--- src/rtl/led_chaser_pkg.sv ---
// led_chaser_pkg
// Shared definitions for the LED chaser:
//   - mode encodings for the mode select input
//   - clog2 helper used to size counters and the step index
//   - params_legal helper that the top uses to reject bad parameter sets
package led_chaser_pkg;

    localparam logic [1:0] MODE_SWEEP  = 2'd0;
    localparam logic [1:0] MODE_BOUNCE = 2'd1;
    localparam logic [1:0] MODE_FILL   = 2'd2;
    localparam logic [1:0] MODE_HOLD   = 2'd3;

    // Number of bits needed to hold values 0..value-1 (0 for value <= 1).
    function automatic int clog2(input int value);
        int result;
        result = 0;
        for (int v = value - 1; v > 0; v = v >> 1) begin
            result = result + 1;
        end
        return result;
    endfunction

    // LEDs must split evenly into groups, and the prescaler needs at least
    // two clocks per step.
    function automatic bit params_legal(input int num_leds, input int group,
                                        input int tick_div);
        return (group > 0) && (num_leds >= group) &&
               (num_leds % group == 0) && (tick_div >= 2);
    endfunction

endpackage

--- src/rtl/led_tick_gen.sv ---
// led_tick_gen
// Step prescaler for the LED chaser. Counts enabled clocks and raises
// tick for the single clock in which the count sits at TICK_DIV-1, so a
// tick occurs every TICK_DIV enabled clocks.
// Ports:
//   clk     - system clock, rising edge
//   reset_n - asynchronous active-low reset
//   en      - count enable; low preserves the partial count
//   clear   - synchronous clear, wins over en and suppresses tick
//   tick    - combinational step request, valid in the terminal-count clock
module led_tick_gen
    import led_chaser_pkg::*;
#(
    parameter int TICK_DIV = 25_000_000
) (
    input  logic clk,
    input  logic reset_n,
    input  logic en,
    input  logic clear,
    output logic tick
);

    localparam int               CNT_W   = clog2(TICK_DIV);
    localparam logic [CNT_W-1:0] CNT_MAX = CNT_W'(TICK_DIV - 1);

    logic [CNT_W-1:0] cnt;

    // A clear in the same clock as terminal count must not produce a step,
    // so tick is masked by clear as well as gated by en.
    assign tick = en && !clear && (cnt == CNT_MAX);

    // Prescaler counter: clear has priority, then wrap at terminal count.
    // When en is low the count is simply held, so a frozen step resumes
    // exactly where it left off.
    always_ff @(posedge clk or negedge reset_n) begin
        if (!reset_n) begin
            cnt <= '0;
        end else if (clear) begin
            cnt <= '0;
        end else if (en) begin
            if (cnt == CNT_MAX) begin
                cnt <= '0;
            end else begin
                cnt <= cnt + CNT_W'(1);
            end
        end
    end

endmodule

--- src/rtl/led_chaser_n.sv ---
// led_chaser_n
// Parametrised LED pattern sequencer. A prescaler paces a step index that
// walks a mode-selected pattern (SWEEP, BOUNCE, FILL) across NUM_LEDS
// outputs lit in groups of GROUP; HOLD freezes everything.
// Ports:
//   clk     - system clock, rising edge
//   reset_n - asynchronous active-low reset
//   en      - run enable; low freezes prescaler and step index
//   dir     - 1: travel high group to low group, 0: low to high
//   mode    - 0 SWEEP, 1 BOUNCE, 2 FILL, 3 HOLD
//   leds    - registered LED drive, active-high, one clock behind idx
//   step    - one-clock pulse in the cycle idx takes its new value
//   idx_o   - current step index
module led_chaser_n
    import led_chaser_pkg::*;
#(
    parameter int NUM_LEDS = 10,
    parameter int GROUP    = 2,
    parameter int TICK_DIV = 25_000_000,
    parameter int IDX_W    = clog2(NUM_LEDS / GROUP + 2)
) (
    input  logic                clk,
    input  logic                reset_n,
    input  logic                en,
    input  logic                dir,
    input  logic [1:0]          mode,
    output logic [NUM_LEDS-1:0] leds,
    output logic                step,
    output logic [IDX_W-1:0]    idx_o
);

    localparam int P = NUM_LEDS / GROUP;

    localparam logic [IDX_W-1:0] IDX_SWEEP_LAST = IDX_W'(P + 1);
    localparam logic [IDX_W-1:0] IDX_FILL_LAST  = IDX_W'(P);
    localparam logic [IDX_W-1:0] IDX_POS_LAST   = IDX_W'(P - 1);

    if (!params_legal(NUM_LEDS, GROUP, TICK_DIV)) begin : g_bad_params
        $error("led_chaser_n: NUM_LEDS must be a multiple of GROUP and TICK_DIV >= 2");
    end

    logic [IDX_W-1:0]    idx;
    logic [IDX_W-1:0]    idx_next;
    logic                bdir;
    logic                bdir_next;
    logic [1:0]          last_mode;
    logic                hold;
    logic                restart;
    logic                tick;
    logic [P-1:0]        pos_mask;
    logic [NUM_LEDS-1:0] pattern;

    assign hold    = (mode == MODE_HOLD);
    assign restart = !hold && (mode != last_mode);
    assign idx_o   = idx;

    led_tick_gen #(
        .TICK_DIV (TICK_DIV)
    ) u_tick_gen (
        .clk     (clk),
        .reset_n (reset_n),
        .en      (en && !hold),
        .clear   (restart),
        .tick    (tick)
    );

    // Next index for each mode. BOUNCE turns around on the end position
    // itself rather than repeating it, giving a 2P-2 step period; with a
    // single position there is nowhere to go and the index stays at 0.
    always_comb begin
        idx_next  = idx;
        bdir_next = bdir;
        case (mode)
            MODE_SWEEP: idx_next = (idx >= IDX_SWEEP_LAST) ? '0 : idx + IDX_W'(1);
            MODE_FILL:  idx_next = (idx >= IDX_FILL_LAST) ? '0 : idx + IDX_W'(1);
            MODE_BOUNCE: begin
                if (P > 1) begin
                    if (!bdir) begin
                        if (idx >= IDX_POS_LAST) begin
                            bdir_next = 1'b1;
                            idx_next  = idx - IDX_W'(1);
                        end else begin
                            idx_next = idx + IDX_W'(1);
                        end
                    end else begin
                        if (idx == '0) begin
                            bdir_next = 1'b0;
                            idx_next  = IDX_W'(1);
                        end else begin
                            idx_next = idx - IDX_W'(1);
                        end
                    end
                end
            end
            default: idx_next = idx;
        endcase
    end

    // Pattern decode in two stages: first which travel positions are lit,
    // then map positions onto physical groups according to dir. Keeping
    // dir out of the first stage lets a dir flip take effect on the very
    // next leds update without touching the sequence state.
    always_comb begin
        pos_mask = '0;
        pattern  = '0;
        for (int p = 0; p < P; p++) begin
            case (mode)
                MODE_SWEEP:  pos_mask[p] = (idx == '0) || (idx == IDX_W'(p + 1));
                MODE_BOUNCE: pos_mask[p] = (idx == IDX_W'(p));
                MODE_FILL:   pos_mask[p] = (idx > IDX_W'(p));
                default:     pos_mask[p] = 1'b0;
            endcase
        end
        for (int g = 0; g < P; g++) begin
            pattern[g*GROUP +: GROUP] = {GROUP{dir ? pos_mask[P-1-g] : pos_mask[g]}};
        end
    end

    // Sequence state and registered outputs. HOLD freezes idx, bdir and
    // leds and keeps step low. A switch to a different running mode
    // restarts the sequence and takes priority over any coincident tick;
    // last_mode only tracks running modes, so passing through HOLD back
    // into the same mode resumes rather than restarting.
    always_ff @(posedge clk or negedge reset_n) begin
        if (!reset_n) begin
            idx       <= '0;
            bdir      <= 1'b0;
            last_mode <= MODE_SWEEP;
            leds      <= '0;
            step      <= 1'b0;
        end else if (hold) begin
            step <= 1'b0;
        end else begin
            leds <= pattern;
            if (restart) begin
                idx       <= '0;
                bdir      <= 1'b0;
                last_mode <= mode;
                step      <= 1'b0;
            end else begin
                step <= tick;
                if (tick) begin
                    idx  <= idx_next;
                    bdir <= bdir_next;
                end
            end
        end
    end

endmodule

--- config.mk ---
export PLATFORM = asap7
export DESIGN_NAME = led_chaser_n
export DESIGN_NICKNAME = d
export VERILOG_FILES = /design/src/rtl/led_chaser_pkg.sv /design/src/rtl/led_tick_gen.sv /design/src/rtl/led_chaser_n.sv
export SDC_FILE = /design/constraint.sdc
export NUM_CORES = 1
export LEC_CHECK = 0
export BUFFER_PORTS_ARGS = -buffer_cell BUFx2_ASAP7_75t_R
export CORE_MARGIN = 0.75
export CORE_UTILIZATION = 55
export CORNER = TC
export DETAILED_ROUTE_END_ITERATION = 16
export PLACE_DENSITY_LB_ADDON = 0.08
export SLEW_MARGIN = 20
export SYNTH_ARGS = -nofsm -noshare
export SYNTH_HDL_FRONTEND = slang
export SYNTH_SLANG_ARGS = --single-unit
--- constraint.sdc ---
# times in ps, capacitances in fF
create_clock -name clk -period 295 [get_ports clk]
set_input_delay 14.75 -clock clk [delete_from_list [all_inputs] [get_ports clk]]
set_output_delay 14.75 -clock clk [all_outputs]
set_load 3 [all_outputs]
# After elaboration in Yosys (flattened, before gate mapping)
# Index checks and enable logic that the tools add are counted.
# word_totals
regBits	41
in_bits	6
output_inout_bits	14
wordCells	76
# op_classes
addsub	3
n_lt_le_gt_ge	8
eq_ne	10
muxes	28
bitwise_logic	1
reduce_logical	20
# op_table
operator	count
two-way mux 25 bit	3
adder 25 x 1 -> 25 bit (second input constant)	1
equality test 25 bit (second input constant)	1
two-way mux 3 bit	7
case mux 1 bit (3 select lines)	5
two-way mux 1 bit	12
>= comparator 3 bit (second input constant)	3
case mux 3 bit (3 select lines)	1
equality test 3 x 2 -> 1 bit (second input constant)	2
equality test 3 bit (second input constant)	2
> comparator 3 x 1 -> 1 bit (second input constant)	2
> comparator 3 x 2 -> 1 bit (second input constant)	2
AND reduction 3 bit	2
nonzero test 2 bit	3
logical OR 1 bit	5
equality test 2 bit (second input constant)	2
logical AND 1 bit	4
nonzero test 4 bit	1
adder 3 x 1 -> 3 bit (second input constant)	1
equality test 3 x 1 -> 1 bit (second input constant)	1
> comparator 3 bit (second input constant)	1
zero test 3 bit	1
subtractor 3 x 1 -> 3 bit (second input constant)	1
equality test 2 x 1 -> 1 bit (second input constant)	1
5 further kinds	6

# Longest topological paths before layout
# Gate-level depths: netlist of the first run.
# depth
word_depth	8
depth_mapped	7
depth_no_buf	5

# Hierarchy
# A second synthesis of the first run with hierarchy kept.
# unflattened
cells_unflattened	260
area_unflattened_um2	35.925
# modules_own_cells
module	instances	cells_each	area_each_um2	seq_area_each_um2
led_tick_gen	1	144	21.185	9.477
led_chaser_n	1	116	14.740	4.549

# Least setup slack after synthesis of the first run
# OpenSTA, ideal clock, no wires.
# synth_path
path_kind	register -> register
from	register u_tick_gen.cnt[0]
to	register u_tick_gen.cnt[17]
setup_time_ps	8.4
t_arrival_ps	304.7
t_required_ps	286.6
setup_slack_ps	-18.1
stages_incl_launch_ff	8
path_buffers	2
synth_period_minus_slack_ps	313.1
path_cell_list	DFFASRHQNx1 > OR4x1 > BUFx6f > OR3x1 > OR4x1 > BUFx6f > AO33x2 > AO21x2
# synth_between
elab_chain_len	4
word_cells_on_any_way	5
cone_classes	add/sub: 1; eq/ne: 1; mux: 3
# synth_rtl
element	line	text
from (decl)	led_tick_gen.sv:26	logic [CNT_W-1:0] cnt;
from (signal assigned)	led_tick_gen.sv:44	cnt <= cnt + CNT_W'(1);
adder 25 x 1 -> 25 bit / equality test 25 bit (equally long branches)	led_tick_gen.sv:44, led_tick_gen.sv:41	
two-way mux 25 bit *	led_tick_gen.sv:41	if (cnt == CNT_MAX) begin
two-way mux 25 bit *	led_tick_gen.sv:40	end else if (en) begin
two-way mux 25 bit *	led_tick_gen.sv:38	end else if (clear) begin
# Every way passes the cells marked *; elsewhere a longest branch is shown, timed or not. The select of a mux whose other input is x is not followed.
# A chain may end at the register's enable or synchronous reset.

# Worst setup path in the final report of the first run
# layout_path
from	register u_tick_gen.cnt[14]
to	register u_tick_gen.cnt[22]
# The elaborated chain is that of the path after synthesis.

==> summary.txt, run 1 <==
Routed Antenna Nets -> 0
Final setup margin -> -5.865 ps
CP endpoint kind -> register
Combinational share of power -> 21.8%
Most frequent cells in the layout -> BUFx3 (42), DFFASRHQNx1 (37), TIEHIx1 (37)
Tcrit/Tclk final -> 102.0%
Actual slew at the worst max-slew pin -> 166.6 ps
Sw frac -> 34.26%
TritonCTS buffer count -> 5
Total gr overflow -> 0
Fin cells -> 426
Crit Path Max Fanout -> 7
Hold_ws -> 1.736 ps
P&R area growth vs syn -> 21.63%
Dpl cells -> 409
M4 WL -> 71 um
# diodes -> 0
Pwr Total -> 0.0002528 W
RSZ-0062 raised after global routing -> true
Starting DRT DRC Count -> 52
Failing checks -> negative setup slack
Sink Count -> 37
Max Root-Sink Buffers -> 2
CTS H-Tree Depth -> 2
RePlAce Congestion -> 0.5674
Die footprint -> 94.58 um^2
Hpwl dp -> 548.3 um
Post-synthesis cell type count -> 36
Final Max Slew Viols -> 0
M3 wire length -> 357 um
Post-synth ARST share -> 100.0%
Pwr Density -> 5585 nW/um^2
Final Hold Viols -> 0
Sequential fraction of the synthesis area -> 37.70%
CP startpoint kind -> register
Pin count of the biggest net entering global routing -> 38
Mapped cell area -> 37.21 um^2
Seq pwr share -> 37.1%
Std cell rows -> 30
Max Cap Violations -> 0
Share of layout cells above drive strength 1 -> 34.70%
WP data required -> 350 ps
Final net count -> 371
DR WL/cell -> 1.716 um
Vias after detailed routing -> 2,915
Pint -> 0.0001661 W
Area leader, netlist -> DFFASRHQNx1
Most common cell after layout, fill and taps aside -> BUFx3
Wl on M2 -> 293 um
DRC Markers -> 0
Leak pwr -> 37.02 nW
Critical path class -> register to register
P_sw -> 0.00008661 W
Fillers -> 366
Total I/O pin count -> 20
Starting Density -> 55.96%
Core area -> 66.48 um^2
Synth Warn # -> 1
CP arrival -> 356 ps
Yosys reg bits -> 37
Clock Power Share -> 41.2%
Hold WC Path Type -> primary input to async pin
Port bufs -> 19
Routed WL -> 731 um
Setup TNS -> -29.47 ps
Clock slew at reported path FFs -> 37 ps
Yosys top cell area share -> 37.70%
Dominant synthesized flop cell -> DFFASRHQNx1
First-pass GRT wire length -> 1.239 mm
Die H -> 9.725 um
Die W -> 9.725 um
All-layer global routing usage -> 9.847%
Syn_area_per_cell -> 0.1338 um^2
Peak supply drop -> 2.286 mV
Synth area leaders -> DFFASRHQNx1 (38%), OR3x1 (6.3%), AND3x1 (4.7%), NAND2x1 (4.5%), AO21x1 (3.8%)
Final min period -> 300.9 ps
Via density -> 6.843
Status -> finished with violations
Cell count after synthesis -> 278
Vias in the first global route -> 2,689
Fmax -> 3324 MHz
Root buffer cell -> BUFx2
Worst-skew pair later-pin latency -> 54 ps
Worst clock skew -> 6.702 ps
Relative slew slack -> 47.93%
First-pass DRT Iterations -> 4
CTS tree -> done
Setup violations, final -> 7
-- path summary, 6_finish.rpt --
check	from	to	slack (ps)	depth (start not counted)
max in group asynchronous	reset_n	leds[3]$_DFFE_PN0N_	254	2
setup reg to reg	u_tick_gen.cnt[14]$_DFFE_PN0P_	u_tick_gen.cnt[22]$_DFFE_PN0P_	-6	7
hold / removal	reset_n	u_tick_gen.cnt[23]$_DFFE_PN0P_	2	2
hold reg to reg	last_mode[0]$_DFFE_PN0P_	last_mode[0]$_DFFE_PN0P_	65	1
setup / recovery	u_tick_gen.cnt[14]$_DFFE_PN0P_	u_tick_gen.cnt[22]$_DFFE_PN0P_	-6	7
min in group clk	mode[0]	last_mode[1]$_DFFE_PN0P_	4	3
-- power groups by stage --
stage          registers [W]  logic (W)  clock network [W]
2_1_floorplan      0.0000977  0.0000405                  0
3_3_place_gp       0.0000972  0.0000532                  0
3_5_place_dp       0.0000973  0.0000534                  0
4_1_cts            0.0000937  0.0000546           0.000105
5_1_grt            0.0000938  0.0000578           0.000110
6_report           0.0000937  0.0000550           0.000104
-- final cells by class --
cell class	instances	area, um^2	area share, %
Multi-Input combinational cell	188	20.09	44.39
Timing Repair Buffer	65	5.497	12.15
Tap cell	60	1.750	3.866
Inverter	31	1.356	2.996
Tie cell	37	1.618	3.576
Clock buffer	8	0.9185	2.030
Sequential cell	37	14.03	30.99
-- metal layers --
metal	GRT usage, %	vias up	share of wire (%)
M1	-	1119	-
M5	1.677	0	1.2
M7	0	-	0
M4	2.237	20	9.7
M2	23.69	1612	40
M3	20.02	164	49
M6	0	0	0
-- worst max-delay path: stages, from the launching register on --
cell and delay (ps):
DFFASRHQNx1 77, OR4x1 44, OR5x1 44, OR4x2 49
BUFx6f 22, BUFx3 19, AND5x1 21, OA22x2 24
-- per-stage QoR --
| stage | worst slack [ps] | utilization [%] | cell area, um^2 |
|---|---|---|---|
| after global placement | -14.71 | 65.44 | 43.51 |
| after detailed placement | -19.10 | 65.44 | 43.51 |
| after global routing | -11.87 | 68.07 | 45.26 |
| after CTS | -2.986 | 67.70 | 45.01 |
| final | -5.865 | 68.07 | 45.26 |
| after floorplan | -17.85 | - | 38.86 |
-- logic make-up (layout without fill, tap and decap cells) --
group	count (synthesis)	count (layout)	synth area share (%)
other	1	37	0.1176
DFF	37	37	37.70
AOI/OAI and AO/OA	62	62	20.85
and+or+nand+nor	120	120	30.37
buffers and inverters	52	104	8.386
xor gates and xnor gates	6	6	2.586
-- synth_stat cells, types with 2 or more instances --
master and count:
DFFASRHQNx1 37, INVx1 31, OR3x1 27, AND3x1 20
NAND2x1 19, BUFx2 17, AO21x1 16, AND2x2 11
NOR2x1 11, OR4x1 11, OA211x2 8, OA21x2 8
OAI21x1 8, OR5x1 6, OR2x2 5, AO31x2 4
AOI21x1 4, AND5x1 3, BUFx6f 3, NOR3x1 3
OA22x2 3, XNOR2x2 3, XOR2x2 3, AND4x1 2
AO33x2 2, AOI221x1 2, OA222x2 2
-- state kept, by name (all words and copies together), names as in the netlist --
signal,cells
step,1
bdir,1
last_mode,2
u_tick_gen.cnt,25
leds,5
idx_o,3
-- repair_timing --
item | CTS | global route
hold buffers | 1 | 1
setup buffers | 5 | 2
resized for setup | 1 | 0
endpoints found under the hold margin | 37 | 1
pin swaps | 8 | 5
setup endpoints to repair | 15 | 12
No activity file was read; power rests on OpenSTA's default activity.
==> run 2, diff against run 1 <==
--- a/config.mk
+++ b/config.mk
@@ -7,7 +7,7 @@
 export LEC_CHECK = 0
 export BUFFER_PORTS_ARGS = -buffer_cell BUFx2_ASAP7_75t_R
 export CORE_MARGIN = 0.75
-export CORE_UTILIZATION = 55
+export CORE_UTILIZATION = 60
 export CORNER = TC
 export DETAILED_ROUTE_END_ITERATION = 16
 export PLACE_DENSITY_LB_ADDON = 0.08
==> constraint.sdc (replaced) <==
# times in ps, capacitances in fF
create_clock -name clk -period 300 [get_ports clk]
set_input_delay 15 -clock clk [delete_from_list [all_inputs] [get_ports clk]]
set_output_delay 15 -clock clk [all_outputs]
set_load 3 [all_outputs]
==> summary.txt, run 2 (same netlist as run 1, synthesis figures left out) <==
Status -> complete, no violations
Max Cap Violations -> 0
CP endpoint kind -> register
Combinational share of power -> 24.2%
Final setup margin -> 2.256 ps
Die H -> 9.374 um
Final Max Slew Viols -> 0
Die footprint -> 87.87 um^2
Via density -> 7.120
CTS tree -> done
Dpl cells -> 402
WP data required -> 336 ps
Root buffer cell -> BUFx2
Share of layout cells above drive strength 1 -> 33.98%
Max Root-Sink Buffers -> 2
Vias in the first global route -> 2,557
Hold WC Path Type -> primary input to async pin
Clock Power Share -> 34.5%
Starting DRT DRC Count -> 85
# diodes -> 0
DRC Markers -> 0
Clock slew at reported path FFs -> 34 ps
Core area -> 59.19 um^2
Worst-skew pair later-pin latency -> 53 ps
Placed cell area -> 43.19 um^2
Final instance area -> 44.59 um^2
Sw frac -> 36.48%
Sequential cell area -> 14.03 um^2
P_sw -> 0.00008155 W
Final Hold Viols -> 0
Actual slew at the worst max-slew pin -> 161.3 ps
Multi-input logic area -> 20.09 um^2
Fin cells -> 418
First-pass DRT Iterations -> 4
Fmax -> 3359 MHz
Leak pwr -> 35.97 nW
RSZ-0062 raised after global routing -> true
Pwr Density -> 5014 nW/um^2
P&R area growth vs syn -> 19.83%
Setup violations, final -> 0
Die W -> 9.374 um
Sink Count -> 37
DR WL/cell -> 1.708 um
Final net count -> 368
Most frequent cells in the layout -> BUFx3 (40), DFFASRHQNx1 (37), TIEHIx1 (37)
First-pass GRT wire length -> 1.179 mm
TritonCTS buffer count -> 5
Final min period -> 297.7 ps
Max FFs per register -> 25
All-layer global routing usage -> 10.50%
Critical path class -> register to register
Routed WL -> 714 um
CTS H-Tree Depth -> 2
Tcrit/Tclk final -> 99.25%
Pint -> 0.0001420 W
Fillers -> 319
Place WS -> -1.438 ps
Most common cell after layout, fill and taps aside -> BUFx3
Worst clock skew -> 5.565 ps
Total I/O pin count -> 20
Hpwl dp -> 533 um
Pin count of the biggest net entering global routing -> 38
Vias after detailed routing -> 2,976
RePlAce Congestion -> 0.5793
Top reg by flops -> u_tick_gen.cnt
Std cell rows -> 28
Reg2reg start -> u_tick_gen.cnt[3]$_DFFE_PN0P_
Routed Antenna Nets -> 0
Relative slew slack -> 49.60%
Crit Path Max Fanout -> 8
Total gr overflow -> 0
CP arrival -> 333 ps
Seq pwr share -> 41.3%
Start point of the critical path -> u_tick_gen.cnt[3]$_DFFE_PN0P_
CP startpoint kind -> register
Peak supply drop -> 1.834 mV
Starting Density -> 62.86%
Port bufs -> 19
==> run 2: changes by cell type in the layout (fill, tap and decap cells not counted) <==
cell    delta
BUFx8      -1
BUFx10     -1
BUFx3      -2
==> run 2: critical path, stage by stage (launching register included) <==
cell and delay [ps]:
DFFASRHQNx1 67, OR4x1 45, OR3x1 43, OR4x2 57, BUFx3 27, NOR3x1 14, AO22x2 25
==> run 2: final cells by class <==
class	instances	share of cell area, %
Clock buffer	7	1.373
Inverter	31	3.041
Multi-Input combinational cell	188	45.06
Sequential cell	37	31.46
Tap cell	56	3.663
Tie cell	37	3.630
Timing Repair Buffer	62	11.77
==> run 2: timing repair <==
item	in CTS	in global routing
setup buffers	3	5
hold buffers	1	0
pin swaps	5	8
hold endpoints to repair	37	0
resized for setup	0	1
setup endpoints to repair	10	7
==> run 2: final timing paths <==
path	slack, ps	cells past startpoint	end
setup / recovery	2	6	idx_o[2]$_DFFE_PN0P_
hold / removal	0.7	2	u_tick_gen.cnt[23]$_DFFE_PN0P_
setup reg to reg	2	6	idx_o[2]$_DFFE_PN0P_
hold reg to reg	66	1	last_mode[0]$_DFFE_PN0P_
max in group asynchronous	261	2	idx_o[1]$_DFFE_PN0P_
min in group clk	4	3	u_tick_gen.cnt[10]$_DFFE_PN0P_
==> run 2: power by group through the flow <==
stage	clock (W)	sequential (W)	combinational, W
after detailed placement	0	0.0000954	0.0000534
final	0.0000772	0.0000923	0.0000541
after CTS	0.0000781	0.0000923	0.0000538
after global placement	0	0.0000953	0.0000531
after global routing	0.0000813	0.0000924	0.0000570
after floorplan	0	0.0000961	0.0000398
==> run 2: stage by stage <==
stage	hold slack [ps]	total power (W)	setup TNS [ps]	util [%]
4_1_cts	2.802	0.0002242	0	74.56
2_1_floorplan	-6.163	0.0001359	-60.18	-
3_5_place_dp	49.88	0.0001489	-1.438	72.96
6_report	0.6570	0.0002236	0	75.32
3_3_place_gp	49.90	0.0001485	0	72.96
5_1_grt	3.783	0.0002308	-10.35	75.32
==> run 2: routing by layer <==
metal	GRT usage (%)	vias to the layer above	routed length, um
M1	-	1112	-
M2	27.04	1642	273
M3	19.57	201	345
M4	2.816	21	83
M5	1.966	0	12
M6	0	0	0
M7	0	-	0
==> run 3, diff against run 2 <==
--- a/config.mk
+++ b/config.mk
@@ -7,7 +7,7 @@
 export LEC_CHECK = 0
 export BUFFER_PORTS_ARGS = -buffer_cell BUFx2_ASAP7_75t_R
 export CORE_MARGIN = 0.75
-export CORE_UTILIZATION = 60
+export CORE_UTILIZATION = 35
 export CORNER = TC
 export DETAILED_ROUTE_END_ITERATION = 16
 export PLACE_DENSITY_LB_ADDON = 0.08
==> summary.txt, run 3 (same netlist as run 1, synthesis figures left out) <==
Status -> complete, no violations
Setup violations, final -> 0
Max FFs per register -> 25
Pwr Density -> 5532 nW/um^2
Tcrit/Tclk final -> 98.56%
CTS tree -> done
Sink Count -> 37
Pin count of the biggest net entering global routing -> 38
Vias in the first global route -> 2,608
First-pass GRT wire length -> 1.290 mm
Peak supply drop -> 1.936 mV
CP endpoint kind -> register
TritonCTS buffer count -> 5
CP peak stage delay -> 74 ps
P&R area growth vs syn -> 21.20%
Port bufs -> 19
Cell mode on critical path -> OR4x1
Core area -> 102.5 um^2
Share of layout cells above drive strength 1 -> 33.52%
WP data required -> 352 ps
Max Root-Sink Buffers -> 2
Slowest stage cell, crit path -> DFFASRHQNx1
Core Util, Final -> 44.00%
Hold WC Path Type -> primary input to async pin
# diodes -> 0
Fmax -> 3382 MHz
Crit Path Max Fanout -> 6
Routed Antenna Nets -> 0
Final Hold Viols -> 0
Top reg by flops -> u_tick_gen.cnt
First-pass DRT Iterations -> 3
CP arrival -> 348 ps
Relative slew slack -> 46.41%
Clock slew at reported path FFs -> 36 ps
Root buffer cell -> BUFx2
Via density -> 6.687
Leak pwr -> 35.71 nW
CP startpoint kind -> register
Hpwl dp -> 590.8 um
Final min period -> 295.7 ps
Total gr overflow -> 0
Max Cap Violations -> 0
Vias after detailed routing -> 2,909
Die H -> 11.81 um
Post-cts resize count -> 0
RePlAce Congestion -> 0.5493
Critical path class -> register to register
Actual slew at the worst max-slew pin -> 171.5 ps
Starting Density -> 36.30%
Fillers -> 564
Most frequent cells in the layout -> BUFx3 (39), DFFASRHQNx1 (37), TIEHIx1 (37)
Std cell rows -> 37
Worst-skew pair later-pin latency -> 54 ps
Worst clock skew -> 4.505 ps
Final Max Slew Viols -> 0
CTS H-Tree Depth -> 2
Die footprint -> 139.5 um^2
Starting DRT DRC Count -> 83
Most common cell after layout, fill and taps aside -> BUFx3
Setup slack, reg-to-reg -> 4 ps
Hold_ws -> 1.733 ps
Final net count -> 366
Die W -> 11.81 um
Worst-path cell chain -> OR4x1 -> OR5x1 -> OR4x1 -> BUFx3 -> AND5x1 -> AO21x2
All-layer global routing usage -> 7.276%
DRC Markers -> 0
Total I/O pin count -> 20
Routed WL -> 799 um
RSZ-0062 raised after global routing -> true
DR WL/cell -> 1.837 um
[run 3: cell count changes in the layout (fill, tap and decap cells not counted)]
cell,delta
BUFx10,+1
BUFx3,-1
BUFx6f,-2
BUFx8,+1
OR4x1,+1
OR4x2,-1
[run 3: report_power, final]
part           switching (W)  internal [W]   total, W
sequential        0.00000216     0.0000899  0.0000921
combinational      0.0000337     0.0000194  0.0000532
clock              0.0000511     0.0000531   0.000104
total              0.0000870      0.000162   0.000249
[run 3: final cells by class]
class / count / area, um^2 / share of cell area [%]
multi-input combinational: 188 / 20.08 / 44.52
sequential: 37 / 14.03 / 31.10
timing repair buffer: 60 / 4.943 / 10.96
tap: 74 / 2.158 / 4.785
tie: 37 / 1.618 / 3.589
inverter: 31 / 1.356 / 3.007
clock buffer: 8 / 0.9185 / 2.037
[run 3: repair_timing]
item                                    4_1_cts  5_1_grt
hold buffers                                  2        0
setup buffers                                 3        3
pin swaps                                     4        4
hold endpoints to repair                     38        0
endpoints found under the setup margin       10        9
[run 3: critical path, delay by kind of cell, from the launching register on]
kind,cells,cell delay [ps]
flip-flops,1,74
AND/OR/NAND/NOR,4,164
buffers and inverters,1,30
AO/OA/AOI/OAI,1,25
[run 3: final timing paths]
check                                                     from                             end  cells past startpoint
worst max register to register  u_tick_gen.cnt[14]$_DFFE_PN0P_  u_tick_gen.cnt[17]$_DFFE_PN0P_                      6
worst min-delay path                                   reset_n  u_tick_gen.cnt[15]$_DFFE_PN0P_                      2
worst max-delay path            u_tick_gen.cnt[14]$_DFFE_PN0P_  u_tick_gen.cnt[17]$_DFFE_PN0P_                      6
max in group asynchronous                              reset_n            idx_o[0]$_DFFE_PN0P_                      2
min in group clk                                           dir             leds[3]$_DFFE_PN0N_                      3
worst min register to register        last_mode[0]$_DFFE_PN0P_        last_mode[0]$_DFFE_PN0P_                      1
[run 3: stage by stage]
stage                     TNS [ps]  cells  instance area, um^2  setup slack (ps)  total power [W]
after floorplan             -60.18    314                38.86            -12.85        0.0001359
after global placement      -21.98    419                43.51            -8.116        0.0001482
after detailed placement    -38.22    419                43.51            -10.60        0.0001483
after CTS                        0    432                44.83           0.05981        0.0002521
after global routing        -6.886    435                45.10            -2.752        0.0002584
final                            0    435                45.10             4.316        0.0002495
[run 3: metal layers]
layer | GRT usage (%) | wire, um | up-vias
M1 | - | - | 1109
M2 | 19.29 | 373 | 1649
M3 | 13.05 | 357 | 129
M4 | 1.687 | 48 | 22
M5 | 1.900 | 20 | 0
M6 | 0 | 0 | 0
M7 | 0 | 0 | -
